This design was run with a modified .lib file in place of the original IHP SG13G2 PDK's. Gate delays, capacitances and power were changed (see the excerpt below), so these are not the results of the original IHP SG13G2. The PDK's .lef, .gds and wire RC files are unchanged.

===== src/rtl/data_mem_arbiter_pkg.sv =====
// Shared types and helpers for the data memory arbiter: FSM state encoding
// and the grant-index width calculation.
package data_mem_arbiter_pkg;

    typedef enum logic [1:0] {
        IDLE  = 2'd0,
        GRANT = 2'd1,
        WAIT  = 2'd2,
        ACK   = 2'd3
    } arbState_t;

    // Index width for n requesters; never narrower than one bit.
    function automatic int gidWidth(input int n);
        return (n <= 2) ? 1 : $clog2(n);
    endfunction

endpackage


===== src/rtl/data_mem_rr_pick.sv =====
// Combinational round-robin picker: first set request bit scanning from ptr
// upward, modulo Ncores.
module data_mem_rr_pick #(
    parameter int Ncores = 2,
    parameter int GW     = 1
) (
    input  logic [Ncores-1:0] req,
    input  logic [GW-1:0]     ptr,
    output logic [GW-1:0]     winner,
    output logic              valid
);

    logic [GW-1:0]     candIdx [Ncores];
    logic [Ncores-1:0] hit;

    genvar gi;
    generate
        for (gi = 0; gi < Ncores; gi++) begin : g_cand
            assign candIdx[gi] = GW'((int'(ptr) + gi) % Ncores);
            assign hit[gi]     = req[candIdx[gi]];
        end
    endgenerate

    // Scan from the far end so the candidate nearest ptr is written last.
    always_comb begin
        winner = '0;
        valid  = 1'b0;
        for (int k = Ncores - 1; k >= 0; k--) begin
            if (hit[k]) begin
                winner = candIdx[k];
                valid  = 1'b1;
            end
        end
    end

endmodule


===== src/rtl/data_mem_arbiter.sv =====
// Round-robin arbiter sharing one single-port synchronous data memory between
// Ncores load/store ports, one transaction at a time with a req/ack handshake.
module data_mem_arbiter
    import data_mem_arbiter_pkg::*;
#(
    parameter int Ncores = 2,
    parameter int Lmem   = 8,
    parameter int TAM    = 16
) (
    input  logic                          clk,
    input  logic                          rst,
    input  logic [Ncores-1:0]             core_req,
    input  logic [Ncores-1:0]             core_we,
    input  logic [Ncores*TAM-1:0]         core_addr,
    input  logic [Ncores*TAM-1:0]         core_wdata,
    output logic [Ncores*TAM-1:0]         core_rdata,
    output logic [Ncores-1:0]             core_ack,
    output logic [Lmem-1:0]               mem_addr,
    output logic [TAM-1:0]                mem_din,
    output logic                          mem_we,
    output logic                          mem_re,
    input  logic [TAM-1:0]                mem_dout,
    output logic                          busy,
    output logic [gidWidth(Ncores)-1:0]   grant_id
);

    localparam int GW = gidWidth(Ncores);

    arbState_t       state;
    logic [GW-1:0]   ptr;
    logic            latchWe;
    logic [GW-1:0]   pickWinner;
    logic            pickValid;
    logic [TAM-1:0]  addrArr  [Ncores];
    logic [TAM-1:0]  wdataArr [Ncores];
    logic            unusedAddrBits;

    genvar gi;
    generate
        for (gi = 0; gi < Ncores; gi++) begin : g_slice
            assign addrArr[gi]  = core_addr[gi*TAM +: TAM];
            assign wdataArr[gi] = core_wdata[gi*TAM +: TAM];
        end
    endgenerate

    // Address bits above Lmem are deliberately ignored.
    assign unusedAddrBits = ^core_addr;

    data_mem_rr_pick #(
        .Ncores (Ncores),
        .GW     (GW)
    ) u_pick (
        .req    (core_req),
        .ptr    (ptr),
        .winner (pickWinner),
        .valid  (pickValid)
    );

    always_ff @(posedge clk or posedge rst) begin
        if (rst) begin
            state      <= IDLE;
            ptr        <= '0;
            latchWe    <= 1'b0;
            core_ack   <= '0;
            core_rdata <= '0;
            mem_addr   <= '0;
            mem_din    <= '0;
            mem_we     <= 1'b0;
            mem_re     <= 1'b0;
            busy       <= 1'b0;
            grant_id   <= '0;
        end else begin
            case (state)
                IDLE: begin
                    core_ack <= '0;
                    if (pickValid) begin
                        // mem_addr/mem_din double as the latched request fields.
                        state    <= GRANT;
                        busy     <= 1'b1;
                        grant_id <= pickWinner;
                        latchWe  <= core_we[pickWinner];
                        mem_addr <= addrArr[pickWinner][Lmem-1:0];
                        mem_din  <= wdataArr[pickWinner];
                        mem_we   <= core_we[pickWinner];
                        mem_re   <= ~core_we[pickWinner];
                    end
                end
                GRANT: begin
                    mem_we <= 1'b0;
                    mem_re <= 1'b0;
                    if (latchWe) begin
                        state              <= ACK;
                        core_ack[grant_id] <= 1'b1;
                    end else begin
                        state <= WAIT;
                    end
                end
                WAIT: begin
                    core_rdata[int'(grant_id)*TAM +: TAM] <= mem_dout;
                    core_ack[grant_id] <= 1'b1;
                    state              <= ACK;
                end
                ACK: begin
                    core_ack <= '0;
                    ptr      <= (grant_id == GW'(Ncores - 1)) ? '0 : grant_id + 1'b1;
                    busy     <= 1'b0;
                    state    <= IDLE;
                end
                default: begin
                    state <= IDLE;
                end
            endcase
        end
    end

endmodule


===== config.mk =====
export PLATFORM = ihp-sg13g2
export DESIGN_NAME = data_mem_arbiter
export DESIGN_NICKNAME = d
export VERILOG_FILES = /design/src/rtl/data_mem_arbiter_pkg.sv /design/src/rtl/data_mem_rr_pick.sv /design/src/rtl/data_mem_arbiter.sv
export SDC_FILE = /design/constraint.sdc
export NUM_CORES = 1
export LEC_CHECK = 0
export BUFFER_PORTS_ARGS = -buffer_cell sg13g2_buf_2
export CAP_MARGIN = 30
export CORE_MARGIN = 25
export CORE_UTILIZATION = 31
export CTS_CLUSTER_SIZE = 4
export DETAILED_ROUTE_END_ITERATION = 8
export LIB_FILES = /design/modified/sg13g2_stdcell_typ_1p20V_25C.lib
export PLACE_DENSITY_LB_ADDON = 0.1
export SYNTH_ARGS = -nofsm -noshare
export SYNTH_HDL_FRONTEND = slang
export SYNTH_SLANG_ARGS = --single-unit

===== constraint.sdc =====
create_clock -name clk -period 2.16 [get_ports clk]
set_input_delay 0.324 -clock clk [delete_from_list [all_inputs] [get_ports clk]]
set_output_delay 0.324 -clock clk [all_outputs]
set_load 0.03 [all_outputs]

===== ihp-sg13g2_excerpts/config.mk =====
# Some lines of ihp-sg13g2/config.mk
# A value set with ?= is a default, which the design's own settings replace.
export DONT_USE_CELLS += \
sg13g2_lgcp_1 \
sg13g2_sighold \
sg13g2_slgcp_1 \
sg13g2_dfrbp_2
export IO_PLACER_V ?= Metal2
export IO_PLACER_H ?= Metal3
export MIN_ROUTING_LAYER    ?= Metal2
export MAX_ROUTING_LAYER    ?= Metal5

===== ihp-sg13g2_excerpts/tech.lef =====
# Some lines of ihp-sg13g2/lef/sg13g2_tech.lef
LAYER Metal2
  TYPE ROUTING ;
  DIRECTION VERTICAL ;
  PITCH 0.48 ;
  WIDTH 0.20 ;
END Metal2
LAYER Metal3
  TYPE ROUTING ;
  DIRECTION HORIZONTAL ;
  PITCH 0.42 ;
  WIDTH 0.20 ;
END Metal3
LAYER Metal4
  TYPE ROUTING ;
  DIRECTION VERTICAL ;
  PITCH 0.48 ;
  WIDTH 0.20 ;
END Metal4
LAYER Metal5
  TYPE ROUTING ;
  DIRECTION HORIZONTAL ;
  PITCH 0.42 ;
  WIDTH 0.20 ;
END Metal5
# Some lines of ihp-sg13g2/lef/sg13g2_stdcell.lef
SITE CoreSite
  CLASS CORE ;
  SIZE 0.48 BY 3.78 ;
END CoreSite

===== ihp-sg13g2_excerpts/setRC.tcl =====
# Some lines of ihp-sg13g2/setRC.tcl
# kohm/um and pF/um, for estimates until the routed wires are extracted.
set_layer_rc -layer Metal2 -resistance 2.53519E-03 -capacitance 1.69121E-04
set_layer_rc -layer Metal3 -resistance 1.54329E-03 -capacitance 1.82832E-04
set_layer_rc -layer Metal4 -resistance 6.31424E-04 -capacitance 1.66454E-04
set_layer_rc -layer Metal5 -resistance 6.84051E-04 -capacitance 8.57431E-05
set_wire_rc -signal -resistance 2.07259E-03 -capacitance 1.73072E-04
set_wire_rc -clock -resistance 2.48603E-03 -capacitance 1.44812E-04

===== ihp-sg13g2_excerpts/modified/cells.lib =====
/* Modified .lib (not the original IHP SG13G2 values) */
/* An excerpt, not the whole library; the values are the modified ones that the flow read. It holds,
   for a selection of cell families, the type with the most instances after synthesis (run 1). Some
   cells of the worst setup path after synthesis (run 1) are included. Some of that path's arcs have
   their delay table, with only the index points near the path's slews and loads. Of an arc's
   conditions, only those that set its delay on the path are kept. Further tables are examples, with
   their first few index points only. Everything else is left out. */
/* /design/modified/sg13g2_stdcell_typ_1p20V_25C.lib (modified) */
library (sg13g2_stdcell_typ_1p20V_25C) {
  delay_model : table_lookup;
  capacitive_load_unit (1,pf);
  leakage_power_unit : "1pW";
  time_unit : "1ns";
  voltage_unit : "1V";
  nom_voltage : 1.2;
  power_lut_template (POWER_7x7ds1) {
    variable_1 : input_transition_time;
    variable_2 : total_output_net_capacitance;
  }
  lu_table_template (TIMING_DELAY_7x7ds1) {
    variable_1 : input_net_transition;
    variable_2 : total_output_net_capacitance;
  }
  power_lut_template (passive_POWER_7x1ds1) {
    variable_1 : input_transition_time;
  }
  cell (sg13g2_a21oi_1) {
    area : 9.072;
    cell_leakage_power : 202.624;
    pin (Y) {
      direction : "output";
      function : "!((A1*A2)+B1)";
      timing () {
        related_pin : "A1";
        timing_sense : negative_unate;
        timing_type : combinational;
        cell_rise (TIMING_DELAY_7x7ds1) {
          index_1 ("0.0186, 0.0966, 0.174");
          index_2 ("0.001, 0.0234, 0.039");
          values ( \
            "0.0713035, 0.271629, 0.408479", \
            "0.110425, 0.320966, 0.458461", \
            "0.13184, 0.362447, 0.501691" \
          );
        }
      }
    }
    pin (A1) {
      direction : "input";
      capacitance : 0.00286322;
    }
    pin (A2) {
      direction : "input";
      capacitance : 0.00289702;
    }
    pin (B1) {
      direction : "input";
      capacitance : 0.00273438;
    }
  }
  cell (sg13g2_and2_1) {
    area : 9.072;
    cell_leakage_power : 262.835;
    pin (X) {
      direction : "output";
      function : "(A*B)";
      timing () {
        related_pin : "A";
        timing_sense : positive_unate;
        timing_type : combinational;
        cell_rise (TIMING_DELAY_7x7ds1) {
          index_1 ("0.0186, 0.0966, 0.174");
          index_2 ("0.001, 0.0234, 0.039");
          values ( \
            "0.0901646, 0.183712, 0.243148", \
            "0.133943, 0.228813, 0.288146", \
            "0.162671, 0.258665, 0.318305" \
          );
        }
      }
    }
    pin (A) {
      direction : "input";
      capacitance : 0.00216118;
    }
    pin (B) {
      direction : "input";
      capacitance : 0.0021557;
    }
  }
  cell (sg13g2_buf_8) {
    area : 23.5872;
    cell_leakage_power : 817.374;
    pin (X) {
      direction : "output";
      function : "A";
      timing () {
        related_pin : "A";
        timing_sense : positive_unate;
        timing_type : combinational;
        cell_rise (TIMING_DELAY_7x7ds1) {
          index_1 ("0.0186, 0.0966, 0.174, 0.3294");
          index_2 ("0.001, 0.1872");
          values ( \
            "0.09051, 0.208512", \
            "0.151759, 0.271666", \
            "0.191607, 0.314695", \
            "0.249227, 0.379545" \
          );
        }
      }
      internal_power () {
        related_pin : "A";
        rise_power (POWER_7x7ds1) {
          index_1 ("0.0186, 0.0966, 0.174");
          index_2 ("0.001, 0.1872, 0.312");
          values ( \
            "0.067907, 0.0756735, 0.0760663", \
            "0.0665694, 0.0719434, 0.0738017", \
            "0.0674053, 0.0708187, 0.071243" \
          );
        }
      }
    }
    pin (A) {
      direction : "input";
      capacitance : 0.00616736;
    }
  }
  cell (sg13g2_dfrbpq_1) {
    area : 48.9888;
    cell_leakage_power : 597.304;
    pin (Q) {
      direction : "output";
      function : "IQ";
      timing () {
        related_pin : "CLK";
        timing_sense : non_unate;
        timing_type : rising_edge;
        cell_rise (TIMING_DELAY_7x7ds1) {
          index_1 ("0.0186, 0.0966");
          index_2 ("0.001, 0.0234");
          values ( \
            "0.198516, 0.281376", \
            "0.246231, 0.329822" \
          );
        }
      }
    }
    pin (CLK) {
      direction : "input";
      capacitance : 0.00193878;
      internal_power () {
        rise_power (passive_POWER_7x1ds1) {
          index_1 ("0.0186, 0.0966, 0.174");
          values ( \
            "0.0164597, 0.0158841, 0.0159235" \
          );
        }
      }
    }
    pin (D) {
      direction : "input";
      capacitance : 0.000993734;
    }
    pin (RESET_B) {
      direction : "input";
      capacitance : 0.00356066;
    }
    ff (IQ,IQN) {
      clear : "RESET_B'";
      clocked_on : "CLK";
      next_state : "D";
    }
  }
  cell (sg13g2_inv_1) {
    area : 5.4432;
    cell_leakage_power : 104.585;
    pin (Y) {
      direction : "output";
      function : "!(A)";
    }
    pin (A) {
      direction : "input";
      capacitance : 0.00263805;
    }
  }
  cell (sg13g2_inv_4) {
    area : 10.8864;
    pin (Y) {
      direction : "output";
      function : "!(A)";
      timing () {
        related_pin : "A";
        timing_sense : negative_unate;
        timing_type : combinational;
        cell_fall (TIMING_DELAY_7x7ds1) {
          index_1 ("0.0186, 0.0966, 0.174");
          index_2 ("0.001, 0.0936");
          values ( \
            "0.0265113, 0.117546", \
            "0.0521279, 0.191814", \
            "0.0650923, 0.247152" \
          );
        }
      }
    }
    pin (A) {
      direction : "input";
      capacitance : 0.0103234;
    }
  }
  cell (sg13g2_mux2_1) {
    area : 18.144;
    cell_leakage_power : 426.166;
    pin (X) {
      direction : "output";
      function : "(!S*A0)+(S*A1)";
      timing () {
        related_pin : "S";
        timing_sense : negative_unate;
        timing_type : combinational;
        when : "(A0 * !A1)";
        cell_fall (TIMING_DELAY_7x7ds1) {
          index_1 ("0.0186, 0.0966");
          index_2 ("0.001, 0.0234");
          values ( \
            "0.221771, 0.327494", \
            "0.275187, 0.380795" \
          );
        }
      }
      internal_power () {
        related_pin : "S";
        rise_power (POWER_7x7ds1) {
          index_1 ("0.0186, 0.0966, 0.174");
          index_2 ("0.001, 0.0234");
          values ( \
            "0.0154305, 0.0160775", \
            "0.0152752, 0.0158894", \
            "0.0152222, 0.015716" \
          );
        }
      }
    }
    pin (A0) {
      direction : "input";
      capacitance : 0.00191858;
    }
    pin (A1) {
      direction : "input";
      capacitance : 0.00199038;
    }
    pin (S) {
      direction : "input";
      capacitance : 0.00348471;
    }
  }
  cell (sg13g2_nand2_1) {
    area : 7.2576;
    cell_leakage_power : 118.619;
    pin (Y) {
      direction : "output";
      function : "!(A*B)";
      timing () {
        related_pin : "A";
        timing_sense : negative_unate;
        timing_type : combinational;
        cell_rise (TIMING_DELAY_7x7ds1) {
          index_1 ("0.0186, 0.0966, 0.174");
          index_2 ("0.001, 0.0234, 0.039");
          values ( \
            "0.0356673, 0.136371, 0.204251", \
            "0.0686178, 0.203335, 0.273637", \
            "0.0850615, 0.256394, 0.335091" \
          );
        }
      }
    }
    pin (A) {
      direction : "input";
      capacitance : 0.00230874;
    }
    pin (B) {
      direction : "input";
      capacitance : 0.0023825;
    }
  }
  cell (sg13g2_nor2_1) {
    area : 7.2576;
    cell_leakage_power : 108.63;
    pin (Y) {
      direction : "output";
      function : "!(A+B)";
    }
    pin (A) {
      direction : "input";
      capacitance : 0.00301027;
    }
    pin (B) {
      direction : "input";
      capacitance : 0.00288987;
    }
  }
  cell (sg13g2_nor3_2) {
    area : 16.3296;
    pin (Y) {
      direction : "output";
      function : "!(A+B+C)";
      timing () {
        related_pin : "A";
        timing_sense : negative_unate;
        timing_type : combinational;
        cell_rise (TIMING_DELAY_7x7ds1) {
          index_1 ("0.0186, 0.0966, 0.174");
          index_2 ("0.001, 0.0468");
          values ( \
            "0.0977486, 0.384318", \
            "0.132847, 0.422619", \
            "0.153685, 0.453051" \
          );
        }
      }
    }
    pin (A) {
      direction : "input";
      capacitance : 0.00570209;
    }
    pin (B) {
      direction : "input";
      capacitance : 0.00569428;
    }
    pin (C) {
      direction : "input";
      capacitance : 0.00551613;
    }
  }
  cell (sg13g2_o21ai_1) {
    area : 9.072;
    cell_leakage_power : 183.628;
    pin (Y) {
      direction : "output";
      function : "!((A1+A2)*B1)";
      timing () {
        related_pin : "A1";
        timing_sense : negative_unate;
        timing_type : combinational;
        cell_rise (TIMING_DELAY_7x7ds1) {
          index_1 ("0.0186, 0.0966");
          index_2 ("0.001, 0.0234, 0.039");
          values ( \
            "0.0995938, 0.333204, 0.493166", \
            "0.142069, 0.381488, 0.541871" \
          );
        }
      }
    }
    pin (A1) {
      direction : "input";
      capacitance : 0.00229265;
    }
    pin (A2) {
      direction : "input";
      capacitance : 0.00227161;
    }
    pin (B1) {
      direction : "input";
      capacitance : 0.00218255;
    }
  }
  cell (sg13g2_xor2_1) {
    area : 14.5152;
    cell_leakage_power : 255.047;
    pin (X) {
      direction : "output";
      function : "(A^B)";
      timing () {
        related_pin : "A";
        timing_sense : non_unate;
        timing_type : combinational;
        cell_rise (TIMING_DELAY_7x7ds1) {
          index_1 ("0.0186, 0.0966");
          index_2 ("0.001, 0.0234");
          values ( \
            "0.0968982, 0.314601", \
            "0.14411, 0.369216" \
          );
        }
      }
    }
    pin (A) {
      direction : "input";
      capacitance : 0.00482603;
    }
    pin (B) {
      direction : "input";
      capacitance : 0.00431391;
    }
  }
}

# results with the modified .lib
Yosys cells after proc, flatten, opt, wreduce, memory -nomap -nowiden
Cells that the tools add are included.

cells by class
  add/sub/neg operators = 3
  magnitude comparators = 6
  equal/unequal tests = 5
  shift operators = 2
  multiplexer cells = 31
  bitwise operators = 3
  reduce and logical (&&, ||, !) cells = 8

operator list
  kind                        number
  $mux W16                    3
  $neg A5 Y33                 1
  $shift A16 B33 Y32 const A  1
  $shiftx A16 B33 Y32         1
  $bwmux W32                  1
  $mux W8                     3
  $mux W1                     16
  $lt A1 B2 Y1 const B        4
  $pmux W2 S4                 1
  $pmux W1 S2                 3
  $pmux W2 S3                 1
  $reduce_and A2 Y1           3
  $eq A2 B2 Y1 const B        2
  $mux W2                     2
  $ne A2 B2 Y1 const B        2
  $reduce_bool A2 Y1          2
  $add A1 B1 Y1 const B       2
  $eq A2 B1 Y1 const B        1
  $ge A2 B2 Y1 const B        1
  $logic_not A2 Y1            1
  $not A1 Y2                  1
  $or A2 B2 Y2                1
  $reduce_or A2 Y1            1
  $demux W1 S1                1
  other kinds (3)             3

word-level totals
  register bits after elaboration = 66
  input bits = 86
  output and inout bits = 62
  logic and storage cells = 69

Depth between registers and ports, before layout
Gate-level depths: netlist (run 1).

  word-level depth = 10
  depth in mapped cells = 7
  depth with buffers taken out = 4

By module
From an unflattened synthesis (run 1), not the netlist that was laid out.

second synthesis, totals
  cell total of the unflattened synthesis = 194
  area total of the unflattened synthesis = 5,327.0 sq um

by module, submodules not included
  module            times used  cells an instance  area each (sq um)  sequential area each (sq um)
  data_mem_arbiter  1           191                5,299.8            3,233.3
  data_mem_rr_pick  1           3                  27.2               0.0

Worst setup path after synthesis (run 1)
OpenSTA, ideal clock, no wires.

  path kind = register -> register
  from = reg state[1]
  to = reg core_rdata[0]
  library setup time = 0.164 ns
  data arrival time = 1.181 ns
  required time = 1.996 ns
  path slack = 0.814 ns
  cell stages (with the launch flop) = 6
  path buffers = 2
  period minus slack after synthesis = 1.346 ns
  path through = dfrbpq_1 -> buf_8 -> inv_4 -> nor3_2 -> buf_8 -> mux2_1

on the way
  word-level cells in the longest chain between the ends = 1

ends and longest elaborated chain
  element                        RTL line                text
  start, declared                data_mem_arbiter.sv:29  arbState_t state;
  start signal, assigned         data_mem_arbiter.sv:61  state <= IDLE;
  start signal, assigned         data_mem_arbiter.sv:78  state <= GRANT;
  start signal, assigned         data_mem_arbiter.sv:92  state <= ACK;
  $eq A2 B2 Y1                   data_mem_arbiter.sv:73  case (state)
  end signal, assigned by index  data_mem_arbiter.sv:99  core_rdata[int'(grant_id)*TAM +: TAM] <= mem_dout;
  end, declared                  data_mem_arbiter.sv:16  output logic [Ncores*TAM-1:0] core_rdata,

Every way passes these cells.
A chain may end at the register's enable or synchronous reset.

Worst setup path after layout (run 1)
  from = reg state[1]
  to = reg mem_din[7]

on the way
  word-level cells in the longest chain between the ends = 2

ends and longest elaborated chain
  element                      RTL line                text
  $logic_not A2 Y1             data_mem_arbiter.sv:73
  $reduce_and A2 Y1 (no line)  --
  end signal, assigned         data_mem_arbiter.sv:83  mem_din <= wdataArr[pickWinner];
  end, declared                data_mem_arbiter.sv:19  output logic [TAM-1:0] mem_din,

Every way passes these cells.

Cells and area after synthesis (run 1), for the excerpt's cell types
instances and area
  library cell      number  area of all instances (sq um)
  mux2_1            74      1,342.7
  dfrbpq_1          66      3,233.3
  buf_8             8       188.7
  o21ai_1           8       72.6
  nand2_1           4       29.0
  a21oi_1           3       27.2
  nor2_1            3       21.8
  inv_1             2       10.9
  nor3_2            1       16.3
  xor2_1            1       14.5
  inv_4             1       10.9
  and2_1            1       9.1
  other types (12)  20      275.7
  total             192     5,252.6

Slew, load and delay along the worst setup path after synthesis (run 1)
OpenSTA, ideal clock, no wires.

start of the path
  path kind = register -> register
  clock arrival at the launching flip-flop = 0.0000 ns

arcs
  library cell  pins      edge in and out  slew at the input (ns)  fanout  output load (pF)  arc delay (ns)
  dfrbpq_1      CLK -> Q  rise -> rise     0.0000                  1       0.0063            0.2066
  buf_8         A -> X    rise -> rise     0.0475                  7       0.0313            0.1325
  inv_4         A -> Y    rise -> fall     0.0490                  4       0.0138            0.0517
  nor3_2        A -> Y    fall -> rise     0.0357                  7       0.0274            0.2708
  buf_8         A -> X    rise -> rise     0.3016                  10      0.0352            0.2626
  mux2_1        S -> X    rise -> fall     0.0701                  1       0.0010            0.2571

end of the path
  data arrival time = 1.1813 ns
  required time = 1.9955 ns
  path slack = 0.8142 ns

# results with the modified .lib
==> impl_metrics.yaml, run 1 <==
status:
  status: "finished with violations"
  violations: "fanout limit"
cells_and_area:
  fin_nets: 447
  n_antenna_cell: 0
  syn_to_final_growth_pct: 32.6
  drive_gt1_share_pct: 47.2
cts:
  post_cts_resized: 0
  clock_latency_ns: 0.49
  cts_buffers: 17
  cts_htree_levels: 4
  hold_buffers: 0
  cts_tree: "built"
  path_clk_slew_ns: 0.05
  cts_root_buffer: "buf_4"
  cts_buffer_depth: 2
  clock_sinks: 66
  cts_setup_buffers: 0
pwr:
  power.total_uw: 7860
  p_per_area_mw_per_mm2: 1130
  leakage_uw: 1.13
  vdd_drop_max_mv: 5.17
critical_path:
  worst-r2r-cell-count: 4
  slowest_stage: "nor2b_1"
  timing.rr.end: "mem_din[7]"
  cp.arrival_ns: 2.20
  endpoint: "mem_din[7]"
  critPathKind: "reg2reg"
  worst_setup_path_start_kind: "register"
  reg2reg_slack_ns: 0.30
  crit_path_end_kind: "register"
  path_max_fanout: 8
  required_ns: 2.50
  cp-startpoint: "state[1]"
  crit_chain: "nor2_2 -> nor2b_1 -> buf_2 -> mux2_1"
  critPathMaxStageDelay_ns: 0.49
  r2r_start: "state[1]"
grt:
  antenna_found_initial: 0
  grtUsageTotal_pct: 5.06
  grt_max_degree: 17
  grt_pass1_vias: 2318
  grt_pass1_wl_um: 17800
  grt-ovfl-total: 0
timing:
  finalCritPeriodShare_pct: 86.3
  worst_pin_slew_ns: 0.498
  finalClockSkew_ns: 0.00597
  hold_viol_final: 0
  slew_headroom_pct: 80.2
  fmax_mhz: 536
  setup_viol: 0
  drv_slew: 0
  rsz0062_at_grt: "no"
  finalCriticalPeriod_ns: 1.86
  drv_fanout: 1
  tns_ns: 0
drt:
  routed_wirelength_um: 12100
  ant_nets: 0
  vias: 2018
  drt-initial-drc-count: 66
  firstDrtPassIters: 4
  viasPerCell: 5.41
  drc: 0
  wl_per_cell_um: 32.3
floorplan:
  die_h_um: 180
  core.rowCount: 34
  pin_count: 148
  dieArea_sq_mm: 0.0325
  initial_utilization_pct: 31.5
  fp.dieW_um: 180
  coreArea_sq_mm: 0.0167
  taps: 0
synth:
  yosysTopAreaCellShare_pct: 61.6
  synth_top_area_cell: "dfrbpq_1"
  yosys_warnings: 1
  synth_area_leaders: "dfrbpq_1, mux2_1, buf_8"
  synth_cell_types: 24
  synth_area_per_cell_sq_um: 27.4
  syn_nets: 278
  synth.cell_area_sq_mm: 0.00525
  syn_inst: 192
  ys_seq_area_share_pct: 61.6
  synth-seq-cells: 66
worst_hold_path:
  hold_path_class: "in2reg"
placed_design:
  post-dp-hpwl_um: 9790
  routabilityCongestion: 0.566
  numPortBuffers: 131
job:
  drv_cap: 0
## cells in the final DEF (no fill, tap or decap), types with 2 or more instances in the layout
cell / count
buf_2: 148
mux2_1: 74
dfrbpq_1: 66
buf_1: 26
buf_8: 16
o21ai_1: 8
mux2_2: 6
nand2_1: 4
nor2_1: 3
a21oi_1: 3
nor2b_1: 2
a22oi_1: 2
a21o_1: 2
inv_1: 2
## worst max-delay path: cells and delay by family (launching register included)
kind	cells	cell delay [ns]
multiplexers	1	0.32
flip-flops	1	0.34
AND/OR/NAND/NOR	2	0.65
buffers and inverters	1	0.41
## flip-flops by register name, summed over array words and instances (netlist names)
| name | cells |
|---|---|
| core_ack | 2 |
| state | 2 |
| mem_addr | 8 |
| grant_id | 1 |
| mem_we | 1 |
| busy | 1 |
| ptr | 1 |
| mem_din | 16 |
| core_rdata | 32 |
| mem_re | 1 |
| latchWe | 1 |
## report_power, final
group	total, uW	switching [uW]	internal [uW]
Sequential	3890	181	3710
Clock	1540	282	1260
Combinational	2420	950	1470
## final cells by class
type | count | area [sq um]
inverter | 3 | 21.8
clock buffer | 31 | 519
sequential | 66 | 3230
multi-input combinational | 113 | 1790
timing repair buffer | 160 | 1400
fill | 1009 | 9690
## logic make-up after synthesis
kind of cell	Yosys count	synth area share (%)
AOI/OAI and AO/OA	15	2.80
buffers and inverters	13	4.46
DFF	66	61.6
muxes	80	27.8
and+or+nand+nor	17	3.07
xor gates and xnor gates	1	0.276
## how the worst min path moves through the flow
stage / depth (start not counted) / from / slack, ns / endpoint
2_1_floorplan: 2 / ptr / 0.35 / ptr
3_3_place_gp: 2 / ptr / 0.38 / ptr
3_5_place_dp: 2 / ptr / 0.38 / ptr
4_1_cts: 2 / mem_dout[12] / 0.09 / core_rdata[12]
5_1_grt: 2 / mem_dout[12] / 0.06 / core_rdata[12]
6_report: 2 / mem_dout[12] / 0.12 / core_rdata[12]
## routing by layer
metal / up-vias / global-route usage [%] / wire [um]
Metal1: 1086 / - / -
Metal2: 926 / 11.1 / 5760
Metal3: 6 / 9.30 / 6250
Metal4: 0 / 0 / 42
Metal5: - / 0 / 0
## synthesized netlist by cell type
cell,number
a21o_1,2
a21oi_1,3
a22oi_1,2
and2_1,1
buf_2,1
buf_4,1
buf_8,8
dfrbpq_1,66
inv_1,2
inv_4,1
mux2_1,74
mux2_2,6
nand2_1,4
nand2_2,1
nand2b_1,1
nand2b_2,1
nand3b_1,1
nor2_1,3
nor2_2,1
nor2b_1,2
nor3_1,1
nor3_2,1
o21ai_1,8
xor2_1,1
## stage by stage
step / area, sq um / util [%] / cells / hold WS [ns] / setup WS [ns]
detailed placement: 6440 / 38.7 / 342 / 0.376 / 0.296
finish: 6960 / 41.8 / 373 / 0.123 / 0.295
global placement: 6440 / 38.7 / 342 / 0.381 / 0.317
CTS: 6960 / 41.8 / 373 / 0.0938 / 0.172
global route: 6960 / 41.8 / 373 / 0.0620 / 0.0554
floorplan: 5250 / - / 192 / 0.346 / 0.191
No activity file was read; power rests on OpenSTA's default activity.
==> run 2: changes to the inputs <==
Settings changed: CORE_ASPECT_RATIO set to 0.7, CORE_UTILIZATION 31 to 45, GPL_TIMING_DRIVEN set to 0.
# results with the modified .lib
==> run 2 against run 1 <==
Critical path type unchanged. Sequential share of layout area decreased by 1.2 points. Fmax shrank 7.6%. Die area shrank 23%. Largest cell class unchanged. Sequential cell count is the same. Global-route usage grew 1.6 points. Critical path depth is 5 higher. Non-clock buffer count increased by 1. Via count up 4.2%. The run still ends with fanout limit unresolved. First-iteration DRC count up 80%. Core utilization increased by 22 points. Wire length grew 2.6%.
==> impl_metrics.yaml, run 2 (same netlist as run 1, synthesis figures left out) <==
timing:
  fmax_mhz: 495
  hold_viol_final: 0
  drv_fanout: 1
  finalClockSkew_ns: 0.00245
  drv_slew: 0
  worst_pin_slew_ns: 0.329
  setup_ws_ns: 0.141
  finalCriticalPeriod_ns: 2.02
  setup_viol: 0
  slew_headroom_pct: 86.9
  finalCritPeriodShare_pct: 93.5
  rsz0062_at_grt: "no"
  holdWs_ns: 0.123
drt:
  wirelength_metal2_um: 6560
  drt-initial-drc-count: 119
  ant_nets: 0
  wl_metal4_um: 93
  firstDrtPassIters: 4
  drc: 0
  viasPerCell: 5.62
  wl_per_cell_um: 33.0
  routed_wirelength_um: 12400
  metal3WireLength_um: 5710
  vias: 2102
grt:
  grt_pass1_wl_um: 17900
  grt-ovfl-total: 0
  grtUsageTotal_pct: 6.66
  grt_pass1_vias: 2387
  antenna_found_initial: 0
  grt_max_degree: 17
critical_path:
  worst-r2r-cell-count: 9
  critPathMaxStageDelay_ns: 0.28
  cp.arrival_ns: 2.36
  critPathKind: "reg2reg"
  path_max_fanout: 8
  crit_chain: "buf_8 -> buf_2 -> nor2_2 -> nor2b_2 -> buf_8 -> buf_4 -> buf_8 -> buf_4 -> mux2_1"
  timing.rr.end: "mem_din[0]"
  r2r_start: "state[0]"
  reg2reg_slack_ns: 0.14
  slowest_stage: "mux2_1"
  worst_setup_path_start_kind: "register"
  required_ns: 2.51
  crit_path_end_kind: "register"
  crit_path_frequent_cell: "buf_8"
cells_and_area:
  reg_top3: "core_rdata: 32 flops, mem_din: 16 flops, mem_addr: 8 flops"
  fillers: 538
  fin_nets: 448
  n_antenna_cell: 0
  ff_latch_area_sq_mm: 0.00323
  layout_common_cells: "buf_2, mux2_1, dfrbpq_1, buf_8, buf_1"
  syn_to_final_growth_pct: 36.0
  multi_input_area_sq_mm: 0.00179
  regMostFlops: "core_rdata"
  final_common_cell: "buf_2"
  largest_reg_flops: 32
  drive_gt1_share_pct: 50.5
cts:
  hold_buffers: 0
  path_clk_slew_ns: 0.05
  cts_tree: "built"
  cts_buffers: 17
  cts_root_buffer: "buf_4"
  cts_buffer_depth: 2
  clock_sinks: 66
  clock_latency_ns: 0.50
  cts_htree_levels: 4
pwr:
  p_per_area_mw_per_mm2: 1140
  cellInternalPower_uw: 6650
  p_switching_uw: 1460
  seq_power_share_pct: 47.8
  vdd_drop_max_mv: 9.18
  power_frac_clock_pct: 19.0
  comb_power_share_pct: 33.2
  leakage_uw: 0.513
  switching_share_pct: 18.0
worst_hold_path:
  hold-path-cell-count: 2
  min_to: "core_rdata[8]"
  hp-start: "mem_dout[8]"
  hold_path_class: "in2reg"
floorplan:
  fp.dieW_um: 179
  pin_count: 148
  initial_utilization_pct: 47.0
  die_h_um: 140
  core.rowCount: 23
  dieArea_sq_mm: 0.0251
  taps: 0
  coreArea_sq_mm: 0.0112
placed_design:
  routabilityCongestion: 0.544
  place_ws_ns: -0.409
  post-dp-hpwl_um: 10100
  numPortBuffers: 131
status:
  violations: "fanout limit"
  status: "finished with violations"
job:
  drv_cap: 0
-- run 2: changes by cell type in the layout (fill, tap and decap cells not counted) --
cell / change
nor2b_2: +1
nor2b_1: -1
buf_8: +9
buf_1: -11
buf_4: +3
-- run 2: area by class of cell --
| type | count | share of cell area, % |
|---|---|---|
| multi-input cells | 113 | 25.0 |
| clock buffers | 31 | 7.26 |
| flip-flops and latches | 66 | 45.3 |
| plain buffers | 10 | 2.97 |
| inverters | 3 | 0.305 |
| repair buffers | 151 | 19.2 |
-- run 2: worst max-delay path, delay by kind of cell (launching register included) --
kind | cells | cell delay [ns]
buf+inv | 6 | 1.03
flops | 1 | 0.24
mux | 1 | 0.28
simple gates | 2 | 0.32
-- run 2: power by group through the flow --
stage               combinational [uW]  sequential (uW)  clock, uW
finish                            2690             3880       1540
global route                      2830             3930       1620
CTS                               2700             3880       1560
detailed placement                2680             3910          0
global placement                  2610             3920          0
floorplan                         1170             4440          0
-- run 2: how the worst max path moves through the flow --
stage | start | end | slack [ns]
after floorplan | rst | busy | 0.19
after global placement | rst | mem_din[6] | -0.66
after detailed placement | state[0] | mem_din[9] | -0.41
after CTS | state[0] | mem_din[8] | 0.02
after global routing | state[0] | mem_addr[7] | 0.02
final | state[0] | mem_din[0] | 0.14
-- run 2: timing repair --
action / CTS / global route
gates resized for setup: 5 / 5
gates cloned: 0 / 0
setup buffers: 1 / 0
setup endpoints to repair: 31 / 21
pin swaps: 1 / 0
-- run 2: metrics by stage --
| stage | cells | total power (uW) | utilization [%] | cell area [sq um] | TNS, ns |
|---|---|---|---|---|---|
| final | 374 | 8120 | 63.9 | 7140 | 0 |
| after global routing | 374 | 8390 | 63.9 | 7140 | 0 |
| after CTS | 374 | 8140 | 63.6 | 7120 | 0 |
| after detailed placement | 342 | 6600 | 58.8 | 6580 | -6.11 |
| after global placement | 323 | 6540 | 57.6 | 6440 | -42.73 |
| after floorplan | 192 | 5610 | - | 5250 | 0 |
-- run 2: layer usage --
metal / vias up / part of all wire [%] / GRT usage, %
Metal1: 1089 / - / -
Metal2: 993 / 53 / 16.1
Metal3: 20 / 46 / 11.1
Metal4: 0 / 0.75 / 0
Metal5: - / 0 / 0
==> run 3: changes to the inputs <==
Settings changed: BUFFER_PORTS_ARGS -buffer_cell sg13g2_buf_2 to not set, DONT_BUFFER_PORTS set to 1.
# results with the modified .lib
==> run 3 against run 2 <==
The run still ends with fanout limit unresolved. Core utilization down 6.6 points. Non-clock buffer count shrank 102. Register-to-register slack barely moved. Power down 7.2%. Count of clock-buffer cells in the layout unchanged. Critical path depth did not move. Critical endpoint is now mem_addr[7].
==> impl_metrics.yaml, run 3 (same netlist as run 1, synthesis figures left out) <==
floorplan:
  die_h_um: 140
  dieArea_sq_mm: 0.0251
  coreArea_sq_mm: 0.0112
  core.rowCount: 23
  initial_utilization_pct: 47.0
  pin_count: 148
  fp.dieW_um: 179
  taps: 0
cells_and_area:
  fin_nets: 346
  regMostFlops: "core_rdata"
  utilization_pct: 57.3
  layout_common_cells: "mux2_1, dfrbpq_1, dlygate4sd3_1, buf_8, buf_2"
  n_antenna_cell: 0
  drive_gt1_share_pct: 21.3
  largest_reg_flops: 32
  reg_top3: "core_rdata: 32 flops, mem_din: 16 flops, mem_addr: 8 flops"
  final_common_cell: "mux2_1"
  syn_to_final_growth_pct: 21.9
  stdcell_count: 272
cts:
  clock_sinks: 66
  path_clk_slew_ns: 0.05
  cts_htree_levels: 4
  cts_root_buffer: "buf_4"
  cts_tree: "built"
  cts_buffer_depth: 2
  clock_latency_ns: 0.50
  cts_buffers: 17
drt:
  wl_per_cell_um: 44.2
  drc: 0
  routed_wirelength_um: 12000
  viasPerCell: 6.38
  vias: 1734
  drt-initial-drc-count: 115
  firstDrtPassIters: 3
  ant_nets: 0
timing:
  drv_slew: 0
  setup_ws_ns: 0.129
  finalCritPeriodShare_pct: 94.0
  finalClockSkew_ns: 0.00221
  hold_viol_final: 0
  drv_fanout: 1
  fmax_mhz: 492
  holdWs_ns: 0.0734
  setup_viol: 0
  slew_headroom_pct: 86.4
  worst_pin_slew_ns: 0.341
  finalCriticalPeriod_ns: 2.03
placed_design:
  numPortBuffers: 0
  post-dp-hpwl_um: 9490
  routabilityCongestion: 0.561
  dp.cells: 211
  place_ws_ns: -0.380
grt:
  antenna_found_initial: 0
  grt_max_degree: 17
  grt_pass1_vias: 1914
  gr-max-usage-layer: "Metal2"
  grt_util_metal4_pct: 0
  grt_pass1_wl_um: 16700
  grtUsageTotal_pct: 6.41
  metal3_usage_pct: 10.5
  grt-ovfl-total: 0
  use_metal2_pct: 15.7
critical_path:
  worst-r2r-cell-count: 9
  reg2reg_slack_ns: 0.13
  path_max_fanout: 8
  required_ns: 2.51
  r2r_start: "state[0]"
  cp.arrival_ns: 2.38
  timing.rr.end: "mem_addr[7]"
  critPathKind: "reg2reg"
  worst_setup_path_start_kind: "register"
  crit_path_end_kind: "register"
pwr:
  leakage_uw: 0.601
  vdd_drop_max_mv: 11.1
  p_per_area_mw_per_mm2: 1180
worst_hold_path:
  hp-start: "core_req[1]"
  min_to: "state[0]"
  hold-path-cell-count: 2
  hold_path_class: "in2reg"
job:
  drv_cap: 0
status:
  violations: "fanout limit"
  status: "finished with violations"
-- run 3: layout make-up --
type / count / area (sq um)
Multi-Input combinational cell: 113 / 1790
Sequential cell: 66 / 3230
Clock buffer: 31 / 519
Timing Repair Buffer: 49 / 630
Fill cell: 546 / 4780
Inverter: 3 / 21.8
Buffer: 10 / 212
-- run 3: layer usage --
layer / vias up / wire (um)
Metal5: - / 0
Metal1: 889 / -
Metal3: 10 / 5350
Metal2: 835 / 6640
Metal4: 0 / 34
-- run 3: worst max path at each step --
stage | start | end | slack, ns | cells after the start
5_1_grt | state[0] | mem_din[0] | -0.009 | 9
3_3_place_gp | rst | mem_din[6] | -0.33 | 1
4_1_cts | state[0] | core_rdata[5] | 0.03 | 6
2_1_floorplan | rst | busy | 0.19 | 1
6_report | state[0] | mem_addr[7] | 0.13 | 9
3_5_place_dp | state[0] | mem_din[7] | -0.38 | 9
-- run 3: repair_timing --
item / 4_1_cts / 5_1_grt
setup endpoints to repair: 31 / 23
setup buffers: 0 / 2
endpoints found under the hold margin: 20 / 12
pin swaps: 0 / 1
gates resized for setup: 6 / 2
hold buffers: 16 / 12
-- run 3: per-stage QoR --
step | setup TNS (ns) | total power (uW) | area [sq um]
floorplan | 0 | 5610 | 5250
global placement | -20.84 | 5880 | 5250
detailed placement | -5.79 | 5970 | 5390
CTS | 0 | 7550 | 6190
global route | -0.0195 | 7780 | 6400
finish | 0 | 7530 | 6400
-- run 3: critical path, cell delays in order (launching register included) --
cell and delay, ns:
dfrbpq_1 0.23, buf_8 0.12, buf_2 0.19, nor2_2 0.12
nor2b_2 0.19, buf_8 0.15, buf_4 0.20, buf_8 0.17
buf_2 0.20, mux2_1 0.31
-- run 3: report_power, final --
group          internal [uW]  switching [uW]  total, uW
registers               3720             844       4570
logic                   1130             291       1420
clock network           1260             280       1540
total                   6110            1410       7530
